**config.mk**
```make
export PLATFORM = ihp-sg13g2
export DESIGN_NAME = des_top
export DESIGN_NICKNAME = d
export VERILOG_FILES = /design/src/rtl/des_top.sv
export SDC_FILE = /design/constraint.sdc
export NUM_CORES = 1
export LEC_CHECK = 0
export BUFFER_PORTS_ARGS = -buffer_cell sg13g2_buf_2
export CAP_MARGIN = 30
export CORE_MARGIN = 20
export CORE_UTILIZATION = 56
export CTS_CLUSTER_DIAMETER = 150
export CTS_CLUSTER_SIZE = 4
export DETAILED_ROUTE_END_ITERATION = 8
export PLACE_DENSITY = 0.8
export SLEW_MARGIN = 20
export SYNTH_ARGS = -nofsm -noshare
export SYNTH_HDL_FRONTEND = slang
export SYNTH_SLANG_ARGS = --single-unit
```
**constraint.sdc**
```tcl
create_clock -name clk -period 1.95 [get_ports clk]
set_clock_uncertainty 0.2 [all_clocks]
set_input_delay 0.39 -clock clk [delete_from_list [all_inputs] [get_ports clk]]
set_output_delay 0.39 -clock clk [all_outputs]
set_load 0.1 [all_outputs]
```
**src/rtl/des_top.sv**
```systemverilog
// Iterative DES engine: one 64-bit block, one Feistel round per clock.
// After each reset release: LOAD, 16 rounds, then DONE holds the result.
// Optional feature macro DES_DECRYPT_EN adds a decrypt input sampled at LOAD.
module des_top (
  input  logic        clk,
  input  logic        rst_n,
  input  logic [0:63] plainText,
  input  logic [0:63] key,
`ifdef DES_DECRYPT_EN
  input  logic        decrypt,
`endif
  output logic [63:0] encrypted,
  output logic        completed
);

  typedef enum logic [1:0] {StLoad, StRound, StDone} state_e;

  // Table entries are 1-based DES bit numbers, MSB of each vector is DES bit 1.
  localparam int unsigned IpTbl [64] = '{
    58, 50, 42, 34, 26, 18, 10,  2, 60, 52, 44, 36, 28, 20, 12,  4,
    62, 54, 46, 38, 30, 22, 14,  6, 64, 56, 48, 40, 32, 24, 16,  8,
    57, 49, 41, 33, 25, 17,  9,  1, 59, 51, 43, 35, 27, 19, 11,  3,
    61, 53, 45, 37, 29, 21, 13,  5, 63, 55, 47, 39, 31, 23, 15,  7};

  localparam int unsigned FpTbl [64] = '{
    40,  8, 48, 16, 56, 24, 64, 32, 39,  7, 47, 15, 55, 23, 63, 31,
    38,  6, 46, 14, 54, 22, 62, 30, 37,  5, 45, 13, 53, 21, 61, 29,
    36,  4, 44, 12, 52, 20, 60, 28, 35,  3, 43, 11, 51, 19, 59, 27,
    34,  2, 42, 10, 50, 18, 58, 26, 33,  1, 41,  9, 49, 17, 57, 25};

  localparam int unsigned ETbl [48] = '{
    32,  1,  2,  3,  4,  5,  4,  5,  6,  7,  8,  9,
     8,  9, 10, 11, 12, 13, 12, 13, 14, 15, 16, 17,
    16, 17, 18, 19, 20, 21, 20, 21, 22, 23, 24, 25,
    24, 25, 26, 27, 28, 29, 28, 29, 30, 31, 32,  1};

  localparam int unsigned PTbl [32] = '{
    16,  7, 20, 21, 29, 12, 28, 17,  1, 15, 23, 26,  5, 18, 31, 10,
     2,  8, 24, 14, 32, 27,  3,  9, 19, 13, 30,  6, 22, 11,  4, 25};

  localparam int unsigned Pc1Tbl [56] = '{
    57, 49, 41, 33, 25, 17,  9,  1, 58, 50, 42, 34, 26, 18,
    10,  2, 59, 51, 43, 35, 27, 19, 11,  3, 60, 52, 44, 36,
    63, 55, 47, 39, 31, 23, 15,  7, 62, 54, 46, 38, 30, 22,
    14,  6, 61, 53, 45, 37, 29, 21, 13,  5, 28, 20, 12,  4};

  localparam int unsigned Pc2Tbl [48] = '{
    14, 17, 11, 24,  1,  5,  3, 28, 15,  6, 21, 10,
    23, 19, 12,  4, 26,  8, 16,  7, 27, 20, 13,  2,
    41, 52, 31, 37, 47, 55, 30, 40, 51, 45, 33, 48,
    44, 49, 39, 56, 34, 53, 46, 42, 50, 36, 29, 32};

  // Indexed by {row, col} = {b1, b6, b2..b5} of the 6-bit S-box input.
  localparam logic [3:0] SBox [8][64] = '{
    '{14,  4, 13,  1,  2, 15, 11,  8,  3, 10,  6, 12,  5,  9,  0,  7,
       0, 15,  7,  4, 14,  2, 13,  1, 10,  6, 12, 11,  9,  5,  3,  8,
       4,  1, 14,  8, 13,  6,  2, 11, 15, 12,  9,  7,  3, 10,  5,  0,
      15, 12,  8,  2,  4,  9,  1,  7,  5, 11,  3, 14, 10,  0,  6, 13},
    '{15,  1,  8, 14,  6, 11,  3,  4,  9,  7,  2, 13, 12,  0,  5, 10,
       3, 13,  4,  7, 15,  2,  8, 14, 12,  0,  1, 10,  6,  9, 11,  5,
       0, 14,  7, 11, 10,  4, 13,  1,  5,  8, 12,  6,  9,  3,  2, 15,
      13,  8, 10,  1,  3, 15,  4,  2, 11,  6,  7, 12,  0,  5, 14,  9},
    '{10,  0,  9, 14,  6,  3, 15,  5,  1, 13, 12,  7, 11,  4,  2,  8,
      13,  7,  0,  9,  3,  4,  6, 10,  2,  8,  5, 14, 12, 11, 15,  1,
      13,  6,  4,  9,  8, 15,  3,  0, 11,  1,  2, 12,  5, 10, 14,  7,
       1, 10, 13,  0,  6,  9,  8,  7,  4, 15, 14,  3, 11,  5,  2, 12},
    '{ 7, 13, 14,  3,  0,  6,  9, 10,  1,  2,  8,  5, 11, 12,  4, 15,
      13,  8, 11,  5,  6, 15,  0,  3,  4,  7,  2, 12,  1, 10, 14,  9,
      10,  6,  9,  0, 12, 11,  7, 13, 15,  1,  3, 14,  5,  2,  8,  4,
       3, 15,  0,  6, 10,  1, 13,  8,  9,  4,  5, 11, 12,  7,  2, 14},
    '{ 2, 12,  4,  1,  7, 10, 11,  6,  8,  5,  3, 15, 13,  0, 14,  9,
      14, 11,  2, 12,  4,  7, 13,  1,  5,  0, 15, 10,  3,  9,  8,  6,
       4,  2,  1, 11, 10, 13,  7,  8, 15,  9, 12,  5,  6,  3,  0, 14,
      11,  8, 12,  7,  1, 14,  2, 13,  6, 15,  0,  9, 10,  4,  5,  3},
    '{12,  1, 10, 15,  9,  2,  6,  8,  0, 13,  3,  4, 14,  7,  5, 11,
      10, 15,  4,  2,  7, 12,  9,  5,  6,  1, 13, 14,  0, 11,  3,  8,
       9, 14, 15,  5,  2,  8, 12,  3,  7,  0,  4, 10,  1, 13, 11,  6,
       4,  3,  2, 12,  9,  5, 15, 10, 11, 14,  1,  7,  6,  0,  8, 13},
    '{ 4, 11,  2, 14, 15,  0,  8, 13,  3, 12,  9,  7,  5, 10,  6,  1,
      13,  0, 11,  7,  4,  9,  1, 10, 14,  3,  5, 12,  2, 15,  8,  6,
       1,  4, 11, 13, 12,  3,  7, 14, 10, 15,  6,  8,  0,  5,  9,  2,
       6, 11, 13,  8,  1,  4, 10,  7,  9,  5,  0, 15, 14,  2,  3, 12},
    '{13,  2,  8,  4,  6, 15, 11,  1, 10,  9,  3, 14,  5,  0, 12,  7,
       1, 15, 13,  8, 10,  3,  7,  4, 12,  5,  6, 11,  0, 14,  9,  2,
       7, 11,  4,  1,  9, 12, 14,  2,  0,  6, 10, 13, 15,  3,  5,  8,
       2,  1, 14,  7,  4, 10,  8, 13, 15, 12,  9,  0,  3,  5,  6, 11}};

  function automatic logic [63:0] perm_ip(input logic [63:0] v);
    for (int j = 0; j < 64; j++) perm_ip[63-j] = v[64-IpTbl[j]];
  endfunction

  function automatic logic [63:0] perm_fp(input logic [63:0] v);
    for (int j = 0; j < 64; j++) perm_fp[63-j] = v[64-FpTbl[j]];
  endfunction

  function automatic logic [55:0] perm_pc1(input logic [63:0] v);
    for (int j = 0; j < 56; j++) perm_pc1[55-j] = v[64-Pc1Tbl[j]];
  endfunction

  function automatic logic [47:0] perm_pc2(input logic [55:0] v);
    for (int j = 0; j < 48; j++) perm_pc2[47-j] = v[56-Pc2Tbl[j]];
  endfunction

  function automatic logic [47:0] expand(input logic [31:0] v);
    for (int j = 0; j < 48; j++) expand[47-j] = v[32-ETbl[j]];
  endfunction

  function automatic logic [31:0] perm_p(input logic [31:0] v);
    for (int j = 0; j < 32; j++) perm_p[31-j] = v[32-PTbl[j]];
  endfunction

  // Round function f(R, K) = P(S(E(R) xor K)).
  function automatic logic [31:0] feistel(input logic [31:0] r, input logic [47:0] k);
    logic [47:0] x;
    logic [5:0]  six;
    logic [31:0] s;
    x = expand(r) ^ k;
    s = '0;
    for (int i = 0; i < 8; i++) begin
      six           = x[47-6*i -: 6];
      s[31-4*i -: 4] = SBox[i][{six[5], six[0], six[4:1]}];
    end
    return perm_p(s);
  endfunction

  // Rotation toward DES bit 1 (the MSB) is a left rotate.
  function automatic logic [27:0] rotl(input logic [27:0] v, input logic [1:0] n);
    case (n)
      2'd1:    rotl = {v[26:0], v[27]};
      2'd2:    rotl = {v[25:0], v[27:26]};
      default: rotl = v;
    endcase
  endfunction

  function automatic logic [27:0] rotr(input logic [27:0] v, input logic [1:0] n);
    case (n)
      2'd1:    rotr = {v[0], v[27:1]};
      2'd2:    rotr = {v[1:0], v[27:2]};
      default: rotr = v;
    endcase
  endfunction

  state_e      state_q;
  logic [4:0]  round_q;
  logic [31:0] l_q, r_q;
  logic [27:0] c_q, d_q;
  logic        dec_mode;

  logic [1:0]  shift_amt;
  logic [27:0] c_next, d_next;
  logic [47:0] subkey;
  logic [31:0] f_out;

`ifdef DES_DECRYPT_EN
  logic decrypt_q;
  assign dec_mode = decrypt_q;
`else
  assign dec_mode = 1'b0;
`endif

  // Key-schedule step and round function for the round held in round_q.
  always_comb begin
    shift_amt = 2'd2;
    if (dec_mode) begin
      // Walks the schedule backwards: K16 is C0/D0 itself, then undo each shift.
      if (round_q == 5'd1) shift_amt = 2'd0;
      else if (round_q == 5'd2 || round_q == 5'd9 || round_q == 5'd16) shift_amt = 2'd1;
      c_next = rotr(c_q, shift_amt);
      d_next = rotr(d_q, shift_amt);
    end else begin
      if (round_q == 5'd1 || round_q == 5'd2 || round_q == 5'd9 || round_q == 5'd16) begin
        shift_amt = 2'd1;
      end
      c_next = rotl(c_q, shift_amt);
      d_next = rotl(d_q, shift_amt);
    end
    subkey = perm_pc2({c_next, d_next});
    f_out  = feistel(r_q, subkey);
  end

  // Control FSM plus datapath registers; outputs only change on DONE entry.
  always_ff @(posedge clk or negedge rst_n) begin
    if (!rst_n) begin
      state_q   <= StLoad;
      round_q   <= '0;
      l_q       <= '0;
      r_q       <= '0;
      c_q       <= '0;
      d_q       <= '0;
      encrypted <= '0;
      completed <= 1'b0;
`ifdef DES_DECRYPT_EN
      decrypt_q <= 1'b0;
`endif
    end else begin
      case (state_q)
        StLoad: begin
          {l_q, r_q} <= perm_ip(plainText);
          {c_q, d_q} <= perm_pc1(key);
          round_q    <= 5'd1;
          state_q    <= StRound;
`ifdef DES_DECRYPT_EN
          decrypt_q  <= decrypt;
`endif
        end
        StRound: begin
          l_q     <= r_q;
          r_q     <= l_q ^ f_out;
          c_q     <= c_next;
          d_q     <= d_next;
          round_q <= round_q + 5'd1;
          if (round_q == 5'd16) state_q <= StDone;
        end
        StDone: begin
          // Halves are swapped before FP; after that the state is frozen.
          if (!completed) begin
            encrypted <= perm_fp({r_q, l_q});
            completed <= 1'b1;
          end
        end
        default: state_q <= StLoad;
      endcase
    end
  end

endmodule

```
# == Yosys cells after proc, flatten, opt, wreduce, memory -nomap -nowiden ==
# Memory sizes are Yosys's and may differ from the RTL's.
# Index checks and enable logic that the tools add are counted.
# W data, S select, Z words.
# word_totals
ff_bits,192
mem_bits_ro,2048
input_bits,130
output_inout_bits,65
word_cells,83
mem_count,8
# memory_table
memory,words,word_bits,rd,rd_clocked_by_memory_dff,write_ports,line_no,rtl
(name not given),64,4,1,0,0,121,"s[31-4*i -: 4] = SBox[i][{six[5], six[0], six[4:1]}];"
(name not given),64,4,1,0,0,121,
(name not given),64,4,1,0,0,121,
(name not given),64,4,1,0,0,121,
(name not given),64,4,1,0,0,121,
(name not given),64,4,1,0,0,121,
2 more memories,n/a,n/a,n/a,n/a,n/a,n/a,
# classes
n_addsub,1
magnitude_cmp,8
eq_ne,10
mux,26
bitwise_logic,12
n_reduce_logical,8
# op_table
cell,n
$pmux W28 S2,4
$pmux W32 S2,2
$mux W4,16
$ge A7 B7 Y1 const B,8
$not A6 Y7,8
$xor A48 B48 Y48,1
$xor A32 B32 Y32,1
$pmux W5 S2,1
$pmux W2 S3,1
$reduce_and A2 Y1,3
$add A5 B1 Y5 const B,1
$eq A5 B1 Y1 const B,1
$eq A5 B2 Y1 const B,1
$eq A5 B4 Y1 const B,1
$eq A5 B5 Y1 const B,1
$eq A2 B1 Y1 const B,2
$eq A2 B2 Y1 const B,2
$mux W2,2
$logic_or A1 B1 Y1,3
$ne A3 B1 Y1 const B,1
$logic_not A2 Y1,1
$ne A2 B2 Y1 const B,1
$not A1 Y1,2
$reduce_bool A2 Y1,1

# == Longest topological paths before layout ==
# Gate-level depths: netlist of the first run.
# depth
word_depth,14
ltp_mapped,17
mapped_depth_nobuf,10

# == Least setup slack after synthesis of the first run ==
# No wires, ideal clock.
# synth_path
kind,register to register
startpoint,reg round_q[3]
endpoint,reg r_q[14]
setup_time_ns,0.119
t_arrival_ns,1.834
required_time_ns,1.631
path_slack_ns,-0.203
path_stages_with_launch,17
path_buffers,6
synth_period_minus_slack_ns,2.153
cell_sequence,dfrbpq_1 -> buf_8 -> or2_1 -> buf_8 -> buf_16 -> buf_8 -> o21ai_1 -> a22oi_1 -> nor4_2 -> buf_2 -> buf_4 -> mux2_1 -> a221oi_1 -> a221oi_1 -> a221oi_1 -> mux2_1 -> nand2_1
# synth_between
elab_chain_cells,14
elab_cells_between_ends,18
cone_classes,6 x eq/ne; 5 x mux; 3 x bitwise; 3 x reduce/logical; 1 x memory
# synth_rtl
element,line_no,rtl
start: declaration,144,logic [4:0] round_q;
start signal: assignment,211,round_q <= round_q + 5'd1;
$eq A5 B1 Y1 / $eq A5 B2 Y1 (equally long branches),171,if (round_q == 5'd1 || round_q == 5'd2 || round_q == 5'd9 || round_q == 5'd16) begin
$logic_or A1 B1 Y1 (2 in a row),171,
$logic_or A1 B1 Y1 (*),171,
$mux W2 (*),171,
$eq A2 B2 Y1 / $eq A2 B1 Y1 (equally long branches),128,case (n)
$pmux W28 S2 (*),128,
$xor A48 B48 Y48 (*),117,x = expand(r) ^ k;
$not A6 Y7 (implied by the code) (*),121,
$mem_v2 Z64 W4 (*),n/a,
$mux W4 (implied by the code) (*) (2 in a row),121,
$xor A32 B32 Y32 (*),208,r_q <= l_q ^ f_out;
$pmux W32 S2 (*),196,case (state_q)
end signal: assignment,198,"{l_q, r_q} <= perm_ip(plainText);"
end signal: assignment,208,
end: declaration,145,"logic [31:0] l_q, r_q;"
# Mark *: on every way between the ends. The rest lies on a longest branch, timed or not. The select of a mux whose other input is x is not followed.
# A chain may end at the register's enable or synchronous reset.

# == Worst setup path in the final report of the first run ==
# layout_path
startpoint,reg round_q[4]
endpoint,reg r_q[12]
# Same word-level chain as after synthesis.

==> results of run 1 <==
power groups by stage:
| stage | Sequential (uW) | Combinational, uW | Clock (uW) |
|---|---|---|---|
| floorplan | 9740 | 8430 | 0 |
| global placement | 8100 | 13600 | 0 |
| detailed placement | 8150 | 14100 | 0 |
| CTS | 8140 | 15000 | 3750 |
| global route | 8320 | 17000 | 3950 |
| finish | 8240 | 16200 | 3790 |
area by class of cell:
| class | instances | area (sq um) | area share, % |
|---|---|---|---|
| Inverter | 33 | 180 | 0.384 |
| Clock buffer | 49 | 1500 | 3.22 |
| Sequential cell | 192 | 9410 | 20.2 |
| Multi-Input combinational cell | 2142 | 22400 | 48.0 |
| Timing Repair Buffer | 1286 | 13200 | 28.3 |
worst max path at each step:
stage / start / endpoint / cells past startpoint
finish: round_q[4]$_DFFE_PN0P_ / r_q[12]$_DFFE_PN0P_ / 16
global route: round_q[4]$_DFFE_PN0P_ / r_q[12]$_DFFE_PN0P_ / 16
CTS: round_q[1]$_DFFE_PN0P_ / r_q[15]$_DFFE_PN0P_ / 14
detailed placement: round_q[2]$_DFFE_PN0P_ / r_q[10]$_DFFE_PN0P_ / 16
global placement: round_q[0]$_DFFE_PN0P_ / r_q[22]$_DFFE_PN0P_ / 15
floorplan: round_q[3]$_DFFE_PN0P_ / r_q[30]$_DFFE_PN0P_ / 15
stage by stage:
step / hold WS (ps) / cells / instance area (sq um) / utilization (%) / TNS (ps)
5_1_grt: -0.568 / 3702 / 46700 / 75.6 / -20670
4_1_cts: 0.326 / 3642 / 45200 / 73.1 / -8730
3_5_place_dp: 109 / 3478 / 41300 / 66.8 / -20220
2_1_floorplan: 78.0 / 2752 / 36500 / - / -1370
6_report: 19.8 / 3702 / 46700 / 75.6 / -16350
3_3_place_gp: 86.7 / 3476 / 41200 / 66.7 / -13410
state kept, by name (all words and copies together), names as in the netlist:
| signal | cells |
|---|---|
| completed | 1 |
| c_q | 28 |
| state_q | 2 |
| d_q | 28 |
| r_q | 32 |
| l_q | 32 |
| encrypted | 64 |
| round_q | 5 |
repair_timing:
action	CTS	global route
hold endpoints to repair	52	0
hold buffers	52	0
pin swaps	111	121
gates resized for setup	185	174
setup buffers	66	63
endpoints found under the setup margin	65	71
worst max-delay path, cell delays in order (launching register included):
cell and delay [ps]:
dfrbpq_2 210, inv_1 60, a22oi_1 180, buf_4 180, buf_8 100, buf_8 80
o21ai_1 80, nor4_2 210, buf_2 180, buf_1 90, buf_1 90, nand3_1 100
o21ai_1 70, a221oi_1 110, a22oi_1 130, mux2_1 220, nand2_2 60
metal layers:
metal	vias up	routed length (um)
Metal1	11774	-
Metal2	12257	51800
Metal3	2793	46000
Metal4	90	21000
Metal5	-	470
layout by cell type, fill, tap and decap left out, types with 2 or more instances in the layout:
master / n
buf_1: 672
buf_2: 388
o21ai_1: 386
nand2_1: 266
nor2_1: 192
dfrbpq_1: 187
buf_8: 148
a21oi_1: 146
mux2_1: 143
nand3_1: 133
a22oi_1: 119
nor2b_1: 107
nand3b_1: 68
nor3_1: 57
or4_1: 52
a221oi_1: 52
dlygate4sd3_1: 52
and2_1: 47
nor4_2: 47
nand2_2: 46
buf_4: 46
or2_1: 39
a21oi_2: 39
nand2b_1: 38
inv_1: 33
xnor2_1: 30
nor4_1: 29
buf_16: 29
nand4_1: 25
or3_1: 23
a21o_1: 21
nor2_2: 16
nor3_2: 11
dfrbpq_2: 5
xor2_1: 2
cell families after synthesis:
| kind of cell | after synthesis | synth area share (%) |
|---|---|---|
| flops | 192 | 26.5 |
| buf+inv | 418 | 12.6 |
| compound gates | 764 | 21.2 |
| xor+xnor | 32 | 1.31 |
| mux | 144 | 7.36 |
| simple gates | 1202 | 31.0 |
==> flow_summary.yaml, run 1 <==
clock_tree:
  cts-root-buf: "buf_8"
  clkSlewWorstSetupHoldPaths_ps: 40
  h-tree-depth: 5
  cts.sinks: 192
  clock_latency_ps: 400
  cts_buffer_depth: 3
  tritoncts: "built"
  cts_made_buffers: 49
synth:
  syn_avg_cell_area_sq_um: 12.9
  synth_cell_types: 35
  synth_top_area_cell: "dfrbpq_1"
  synth.cell_area_sq_mm: 0.0355
  synthCells: 2752
  ys_seq_elements: 192
  ys_warn_count: 1
  synth.most_common_cell: "o21ai_1"
  yosys-top-cells-count: "386 x o21ai_1, 309 x nand2_1, 203 x nor2_1"
  synth.area.top_cells: "dfrbpq_1 27%, o21ai_1 9.9%, mux2_1 7.4%, nand2_1 6.3%, a21oi_1 4.7%"
  synth_ff_type: "dfrbpq_1"
  synth_top_cell_area_share_pct: 26.5
  ys_seq_area_share_pct: 26.5
  syn_nets: 2882
layout:
  syn_to_final_growth_pct: 31.7
  final_nets: 3834
  drive_gt1_share_pct: 21.1
  n_antenna_cell: 0
  fill_cells: 2457
timing:
  rsz0062_at_grt: "yes"
  hold_viol_final: 0
  slew_viol_final: 0
  worstMarginPinSlew_ps: 306
  min_period_over_period_pct: 126
  fin_ws_ps: -510
  slew_headroom_pct: 87.8
  max_freq_mhz: 407
  finalSetupViolCount: 72
  min_period_ps: 2460
  fanout_violations: 1
grt:
  grt_overflow_total: 0
  busiest_layer: "Metal2"
  metal3_usage_pct: 22.9
  grtUsageTotal_pct: 16.5
  grt_pass1_vias: 23182
  grt_first_pass_wirelength_um: 166000
  antenna_found_initial: 0
  grt_use_metal4_pct: 4.12
  grt_max_degree: 17
  metal2_usage_pct: 41.3
critical_path:
  cp_max_fo: 8
  start_kind: "flop"
  r2r-end: "r_q[12]$_DFFE_PN0P_"
  cp.arrival_ps: 2530
  ff2ff_setup_slack_ps: -510
  crit_path_end_kind: "flop"
  rr_worst_depth: 16
  r2r-start: "round_q[4]$_DFFE_PN0P_"
  required_ps: 2020
  crit_type: "flop to flop"
routing:
  firstDrtPassIters: 5
  wl_per_cell_um: 32.2
  routed_via_density: 7.27
  first_iter_violations: 3136
  dr_total_vias: 26914
  remaining_drc_errors: 0
  drt-total-wl_um: 119000
  ant_nets: 0
pwr:
  powerDensity_mw_per_mm2: 605
  power_frac_comb_pct: 57.4
  power.switching_uw: 12100
  clockPowerShare_pct: 13.4
  sequentialPowerShare_pct: 29.2
  swShare_pct: 42.8
  p_total_uw: 28300
  ir_worst_vdd_v: 0.0141
  internal-power_uw: 16100
  leakage_uw: 1.39
min_path:
  hp-start: "plainText[46]"
  holdPathEnd: "r_q[5]$_DFFE_PN0P_"
  hold_depth: 3
  min_path_type: "input pin to flop"
floorplanning:
  core_sq_mm: 0.0618
  die_x_um: 292
  num_rows: 65
  io_pins: 195
  initial_core_util_pct: 57.4
  taps: 0
  dieArea_sq_mm: 0.0851
  chipHeight_um: 292
status:
  violations: "max-fanout violations, negative setup slack"
  outcome: "complete, but fails checks"
job:
  cap_violations: 0
placement:
  port_buffers: 186
  pre_cts_ws_ps: -610
  gp_congestion: 0.559
  post-dp-hpwl_um: 83000
No activity file was read; power rests on OpenSTA's default activity.
==> run 2, diff against run 1 <==
--- a/config.mk
+++ b/config.mk
@@ -8,11 +8,12 @@
 export BUFFER_PORTS_ARGS = -buffer_cell sg13g2_buf_2
 export CAP_MARGIN = 30
 export CORE_MARGIN = 20
-export CORE_UTILIZATION = 56
+export CORE_UTILIZATION = 45
 export CTS_CLUSTER_DIAMETER = 150
 export CTS_CLUSTER_SIZE = 4
 export DETAILED_ROUTE_END_ITERATION = 8
-export PLACE_DENSITY = 0.8
+export GPL_ROUTABILITY_DRIVEN = 0
+export PLACE_DENSITY = 0.66
 export SLEW_MARGIN = 20
 export SYNTH_ARGS = -nofsm -noshare
 export SYNTH_HDL_FRONTEND = slang
==> run 2 against run 1 <==
  * Critical path depth stayed put
  * Largest cell class unchanged
  * Wire length is 12% lower
  * Final cell count is 0.81% lower
  * Total power is 2.5% higher
  * The flow still finishes with violations (max-fanout violations, negative setup slack)
  * Clock power is 36% higher
  * Clock-buffer cell count stayed put
  * Sequential share of layout area is 0.18 points higher
  * Largest power group unchanged
  * Non-clock buffer count is 30 lower
  * Maximum frequency is 0.71% higher
  * Cell area is 0.89% lower
  * Die area is 21% higher
==> flow_summary.yaml, run 2 (same netlist as run 1, synthesis figures left out) <==
critical_path:
  ff2ff_setup_slack_ps: -490
  worst-path-buf-inv: 6
  crit_path_end_kind: "flop"
  rr_worst_depth: 16
  required_ps: 1940
  cp.arrival_ps: 2430
  r2r-start: "round_q[0]$_DFFE_PN0P_"
  startpoint: "round_q[0]$_DFFE_PN0P_"
  path_delay_family: "simple AND/OR/NAND/NOR gates"
  r2r-end: "r_q[19]$_DFFE_PN0P_"
  critPathMaxStageDelay_ps: 190
  crit_type: "flop to flop"
  worstPathCellList: "nor2b_2 > a22oi_1 > buf_2 > buf_8 > buf_1 > o21ai_1 > or4_1 > buf_2 > buf_8 > buf_1 > nand3_1 > a21o_1 > a221oi_1 > nor3_2 > or4_1 > nand3_1"
  cp_max_fo: 7
  start_kind: "flop"
  critPathSlowestCell: "dfrbpq_2"
clock_tree:
  cts.sinks: 192
  tritoncts: "built"
  clkSlewWorstSetupHoldPaths_ps: 30
  cts_made_buffers: 49
  cts-root-buf: "buf_16"
  cts_buffer_depth: 3
  clock_latency_ps: 320
  h-tree-depth: 5
timing:
  max_freq_mhz: 409
  slew_viol_final: 0
  fin_ws_ps: -492
  min_period_over_period_pct: 125
  hold_ws_ps: 99.9
  worstMarginPinSlew_ps: 450
  fanout_violations: 1
  hold_viol_final: 0
  min_period_ps: 2440
  rsz0062_at_grt: "yes"
  slew_headroom_pct: 82.0
  finalSetupViolCount: 32
layout:
  regMostFlops: "encrypted"
  finalCoreUtilization_pct: 59.9
  final_area_sq_mm: 0.0463
  n_antenna_cell: 0
  final_common_cell: "buf_1"
  syn_to_final_growth_pct: 30.5
  final_nets: 3804
  layout_common_cells: "702 x buf_1, 386 x o21ai_1, 368 x buf_2"
  largest_reg_flops: 64
  drive_gt1_share_pct: 19.3
  fill_cells: 4227
  top_regs: "encrypted: 64 flops, l_q: 32 flops, r_q: 32 flops"
placement:
  placed_area_sq_mm: 0.0420
  post-dp-hpwl_um: 84100
  port_buffers: 186
floorplanning:
  taps: 0
  num_rows: 73
  initial_core_util_pct: 45.9
  chipHeight_um: 321
  dieArea_sq_mm: 0.103
  die_x_um: 321
  io_pins: 195
  core_sq_mm: 0.0774
job:
  cap_violations: 0
routing:
  first_iter_violations: 1828
  ant_nets: 0
  firstDrtPassIters: 5
  wl_per_cell_um: 28.5
  remaining_drc_errors: 0
  routed_via_density: 6.56
  dr_total_vias: 24087
  drt-total-wl_um: 105000
pwr:
  ir_worst_vdd_v: 0.0234
  leakage_uw: 2.28
  powerDensity_mw_per_mm2: 626
  p_total_uw: 29000
status:
  outcome: "complete, but fails checks"
  violations: "max-fanout violations, negative setup slack"
grt:
  grt_overflow_total: 0
  grt_max_degree: 17
  antenna_found_initial: 0
  grt_pass1_vias: 22476
  grtUsageTotal_pct: 12.9
  grt_first_pass_wirelength_um: 157000
min_path:
  holdPathEnd: "r_q[20]$_DFFE_PN0P_"
  hold_depth: 3
  hp-start: "plainText[34]"
  min_path_type: "input pin to flop"
run 2: changes by cell type in the layout (fill, tap and decap cells not counted), moves of 24 or more:
cell / before / now
dlygate4sd3_1: 52 / 7
buf_8: 148 / 118
buf_1: 672 / 702
nand2_2: 46 / 9
buf_16: 29 / 53
nand2_1: 266 / 303
run 2: layout make-up:
type                    count  area [sq um]  share of cell area (%)
multi-input cells        2142         22100                    47.8
inverters                  33           180                   0.388
repair buffers           1256         12300                    26.6
flip-flops and latches    192          9420                    20.3
clock buffers              49          2220                    4.80
run 2: how the worst max path moves through the flow:
stage / depth (start not counted) / slack [ps] / to
final: 16 / -490 / r_q[19]$_DFFE_PN0P_
after CTS: 14 / -360 / r_q[15]$_DFFE_PN0P_
after detailed placement: 15 / -650 / r_q[29]$_DFFE_PN0P_
after global routing: 16 / -610 / r_q[19]$_DFFE_PN0P_
after global placement: 14 / -440 / r_q[22]$_DFFE_PN0P_
after floorplan: 15 / -150 / r_q[30]$_DFFE_PN0P_
run 2: tightest hold or removal path: cells and delay by family:
family	cells	cell delay, ps
buffers and inverters	1	60
AOI/OAI and AO/OA	1	50
and+or+nand+nor	1	40
run 2: through the flow:
| step | std cells | setup TNS, ps | setup WS, ps |
|---|---|---|---|
| after global routing | 3672 | -17260 | -612 |
| after floorplan | 2752 | -1370 | -151 |
| final | 3672 | -11940 | -492 |
| after detailed placement | 3507 | -17950 | -646 |
| after CTS | 3636 | -9350 | -360 |
| after global placement | 3505 | -11700 | -436 |
run 2: layer usage:
layer	track usage (%)	up-vias	wire length, um
Metal1	-	11707	-
Metal2	32.6	11033	51100
Metal3	19.5	1329	43900
Metal4	1.18	18	9620
Metal5	0	-	57
run 2: report_power, final:
group | total, uW | switching, uW | internal [uW]
Combinational | 15700 | 9000 | 6650
Sequential | 8170 | 1050 | 7120
Clock | 5140 | 1490 | 3640
Total | 29000 | 11600 | 17400
run 2: timing repair:
item / 4_1_cts / 5_1_grt
setup buffers: 82 / 30
hold buffers: 0 / 7
pin swaps: 128 / 69
endpoints found under the hold margin: 0 / 7
endpoints found under the setup margin: 51 / 77
gates resized for setup: 132 / 68
==> run 3, diff against run 2 <==
--- a/config.mk
+++ b/config.mk
@@ -7,6 +7,7 @@
 export LEC_CHECK = 0
 export BUFFER_PORTS_ARGS = -buffer_cell sg13g2_buf_2
 export CAP_MARGIN = 30
+export CORE_ASPECT_RATIO = 2
 export CORE_MARGIN = 20
 export CORE_UTILIZATION = 45
 export CTS_CLUSTER_DIAMETER = 150
==> constraint.sdc (replaced) <==
create_clock -name clk -period 1.95 [get_ports clk]
set_clock_uncertainty 0.2 [all_clocks]
set_input_delay 0.195 -clock clk [delete_from_list [all_inputs] [get_ports clk]]
set_output_delay 0.195 -clock clk [all_outputs]
set_load 0.1 [all_outputs]
==> run 3 against run 2 <==
  * The flow still finishes with violations (max-fanout violations, negative setup slack)
  * Via count increased by 5.1%
  * Clock-buffer cell count unchanged
  * Final cell count increased by 2.9%
  * Register-to-register slack about the same
  * Wire length increased by 4.6%
  * Hold slack improved by 7.5 ps
  * Sequential power decreased by 0.7%
  * Flip-flop and latch count unchanged
  * Critical path depth decreased by 3
  * Non-clock buffer count increased by 108
  * Cell area increased by 5.8%
  * Critical path type unchanged
  * Highest routed layer unchanged
==> flow_summary.yaml, run 3 (same netlist as run 1, synthesis figures left out) <==
placement:
  post-dp-hpwl_um: 86500
  port_buffers: 186
  pre_cts_ws_ps: -647
critical_path:
  cp_max_fo: 8
  startpoint: "round_q[1]$_DFFE_PN0P_"
  required_ps: 1930
  critPathMostFrequentCell: "buf_2"
  start_kind: "flop"
  cp.arrival_ps: 2420
  crit_path_end_kind: "flop"
  crit_type: "flop to flop"
  r2r-start: "round_q[1]$_DFFE_PN0P_"
  critPathMaxStageDelay_ps: 290
  path_delay_family: "compound AO/OA/AOI/OAI gates"
  critPathSlowestCell: "a221oi_1"
  worstPathCellList: "nand2b_2 > buf_2 > o21ai_1 > a22oi_1 > or4_1 > buf_2 > buf_8 > xnor2_1 > a221oi_1 > a21o_1 > a21oi_2 > a21oi_1 > nand3b_1"
  worst-path-buf-inv: 3
pwr:
  power.switching_uw: 11900
  ir_worst_vdd_v: 0.0153
  swShare_pct: 40.0
  internal-power_uw: 17800
  power_frac_comb_pct: 55.3
  clockPowerShare_pct: 17.3
  powerDensity_mw_per_mm2: 606
  leakage_uw: 2.23
  sequentialPowerShare_pct: 27.3
layout:
  final_common_cell: "buf_1"
  drive_gt1_share_pct: 20.4
  largest_reg_flops: 64
  finalCoreUtilization_pct: 62.9
  regMostFlops: "encrypted"
  final_nets: 3912
  syn_to_final_growth_pct: 38.1
  n_antenna_cell: 0
  fill_cells: 4008
  layout_common_cells: "667 x buf_1, 386 x o21ai_1, 372 x buf_2"
  top_regs: "encrypted: 64 flops, l_q: 32 flops, r_q: 32 flops"
status:
  violations: "max-fanout violations, negative setup slack"
  outcome: "complete, but fails checks"
min_path:
  hp-start: "c_q[2]$_DFFE_PN0P_"
  min_path_type: "flop to flop"
clock_tree:
  h-tree-depth: 5
  clock_latency_ps: 300
  clkSlewWorstSetupHoldPaths_ps: 20
  cts-root-buf: "buf_16"
  tritoncts: "built"
  cts_buffer_depth: 3
  cts_made_buffers: 49
  cts.sinks: 192
timing:
  fanout_violations: 1
  min_period_ps: 2440
  finalSetupViolCount: 32
  fin_ws_ps: -493
  slew_headroom_pct: 87.5
  worstMarginPinSlew_ps: 314
  rsz0062_at_grt: "yes"
  hold_viol_final: 0
  min_period_over_period_pct: 125
  max_freq_mhz: 409
  slew_viol_final: 0
grt:
  grt_overflow_total: 0
  grt_max_degree: 17
  antenna_found_initial: 0
  grt_first_pass_wirelength_um: 162000
  grt_pass1_vias: 22725
  grtUsageTotal_pct: 13.3
routing:
  firstDrtPassIters: 5
  wl_metal2_um: 53800
  dr_total_vias: 25320
  routed_via_density: 6.70
  drt-total-wl_um: 109000
  wl_per_cell_um: 29.0
  remaining_drc_errors: 0
  first_iter_violations: 2331
  wl_metal3_um: 39800
  wl_metal4_um: 15800
  ant_nets: 0
floorplanning:
  taps: 0
  chipHeight_um: 437
  num_rows: 104
  io_pins: 195
  initial_core_util_pct: 45.5
  dieArea_sq_mm: 0.104
  core_sq_mm: 0.0779
  die_x_um: 239
job:
  cap_violations: 0
==> run 3: cell count changes in the layout (fill, tap and decap cells not counted), moves of 10 or more <==
cell           change
a21oi_1           -22
buf_1             -35
buf_8             +18
buf_16            +10
dlygate4sd3_1    +113
a21oi_2           +22
==> run 3: cell type report <==
type                       instances  area, sq um  area share, %
inverter                          33          180          0.367
timing repair buffer            1364        14800           30.2
sequential                       192         9410           19.2
clock buffer                      49         2220           4.54
multi-input combinational       2142        22400           45.6
==> run 3: worst min-delay path, stage by stage, from the launching register on <==
cell and delay [ps]:
dfrbpq_1 190, nand2_1 50, o21ai_1 40
==> run 3: metrics by stage <==
step	instance area, sq um	TNS [ps]	power (uW)	instances	hold slack, ps
CTS	47600	-11290	28800	3726	105
global route	49000	-16540	31100	3780	103
global placement	41500	-14510	22200	3468	94.4
finish	49000	-12970	29700	3780	107
floorplan	36500	-1370	18200	2752	78.0
detailed placement	41500	-17510	22600	3468	104
==> run 3: worst paths after layout <==
check | endpoint | slack (ps) | cells after the start
worst max-delay path | r_q[23]$_DFFE_PN0P_ | -490 | 13
worst min-delay path | c_q[2]$_DFFE_PN0P_ | 110 | 2
worst max register to register | r_q[23]$_DFFE_PN0P_ | -490 | 13
worst min register to register | c_q[2]$_DFFE_PN0P_ | 110 | 2
max in group asynchronous | encrypted[41]$_DFFE_PN0P_ | 890 | 4
min in group asynchronous | r_q[20]$_DFFE_PN0P_ | 140 | 2
==> run 3: routing by layer <==
layer	part of all wire [%]	GRT usage [%]	vias to the layer above
Metal1	-	-	11945
Metal2	49	35.7	11537
Metal3	36	16.7	1808
Metal4	14	3.15	30
Metal5	0.10	0	-
==> run 3: power groups by stage <==
| stage | clock, uW | sequential [uW] | combinational, uW |
|---|---|---|---|
| after detailed placement | 0 | 8130 | 14400 |
| after global routing | 5330 | 8270 | 17500 |
| after CTS | 5160 | 8110 | 15500 |
| after floorplan | 0 | 9740 | 8430 |
| final | 5140 | 8110 | 16400 |
| after global placement | 0 | 8090 | 14100 |
==> run 3: repair_timing <==
action | CTS | global route
resized for setup | 192 | 130
setup buffers | 92 | 59
endpoints found under the hold margin | 120 | 0
setup endpoints to repair | 62 | 62
hold buffers | 120 | 0
pin swaps | 160 | 137
cloned | 0 | 0
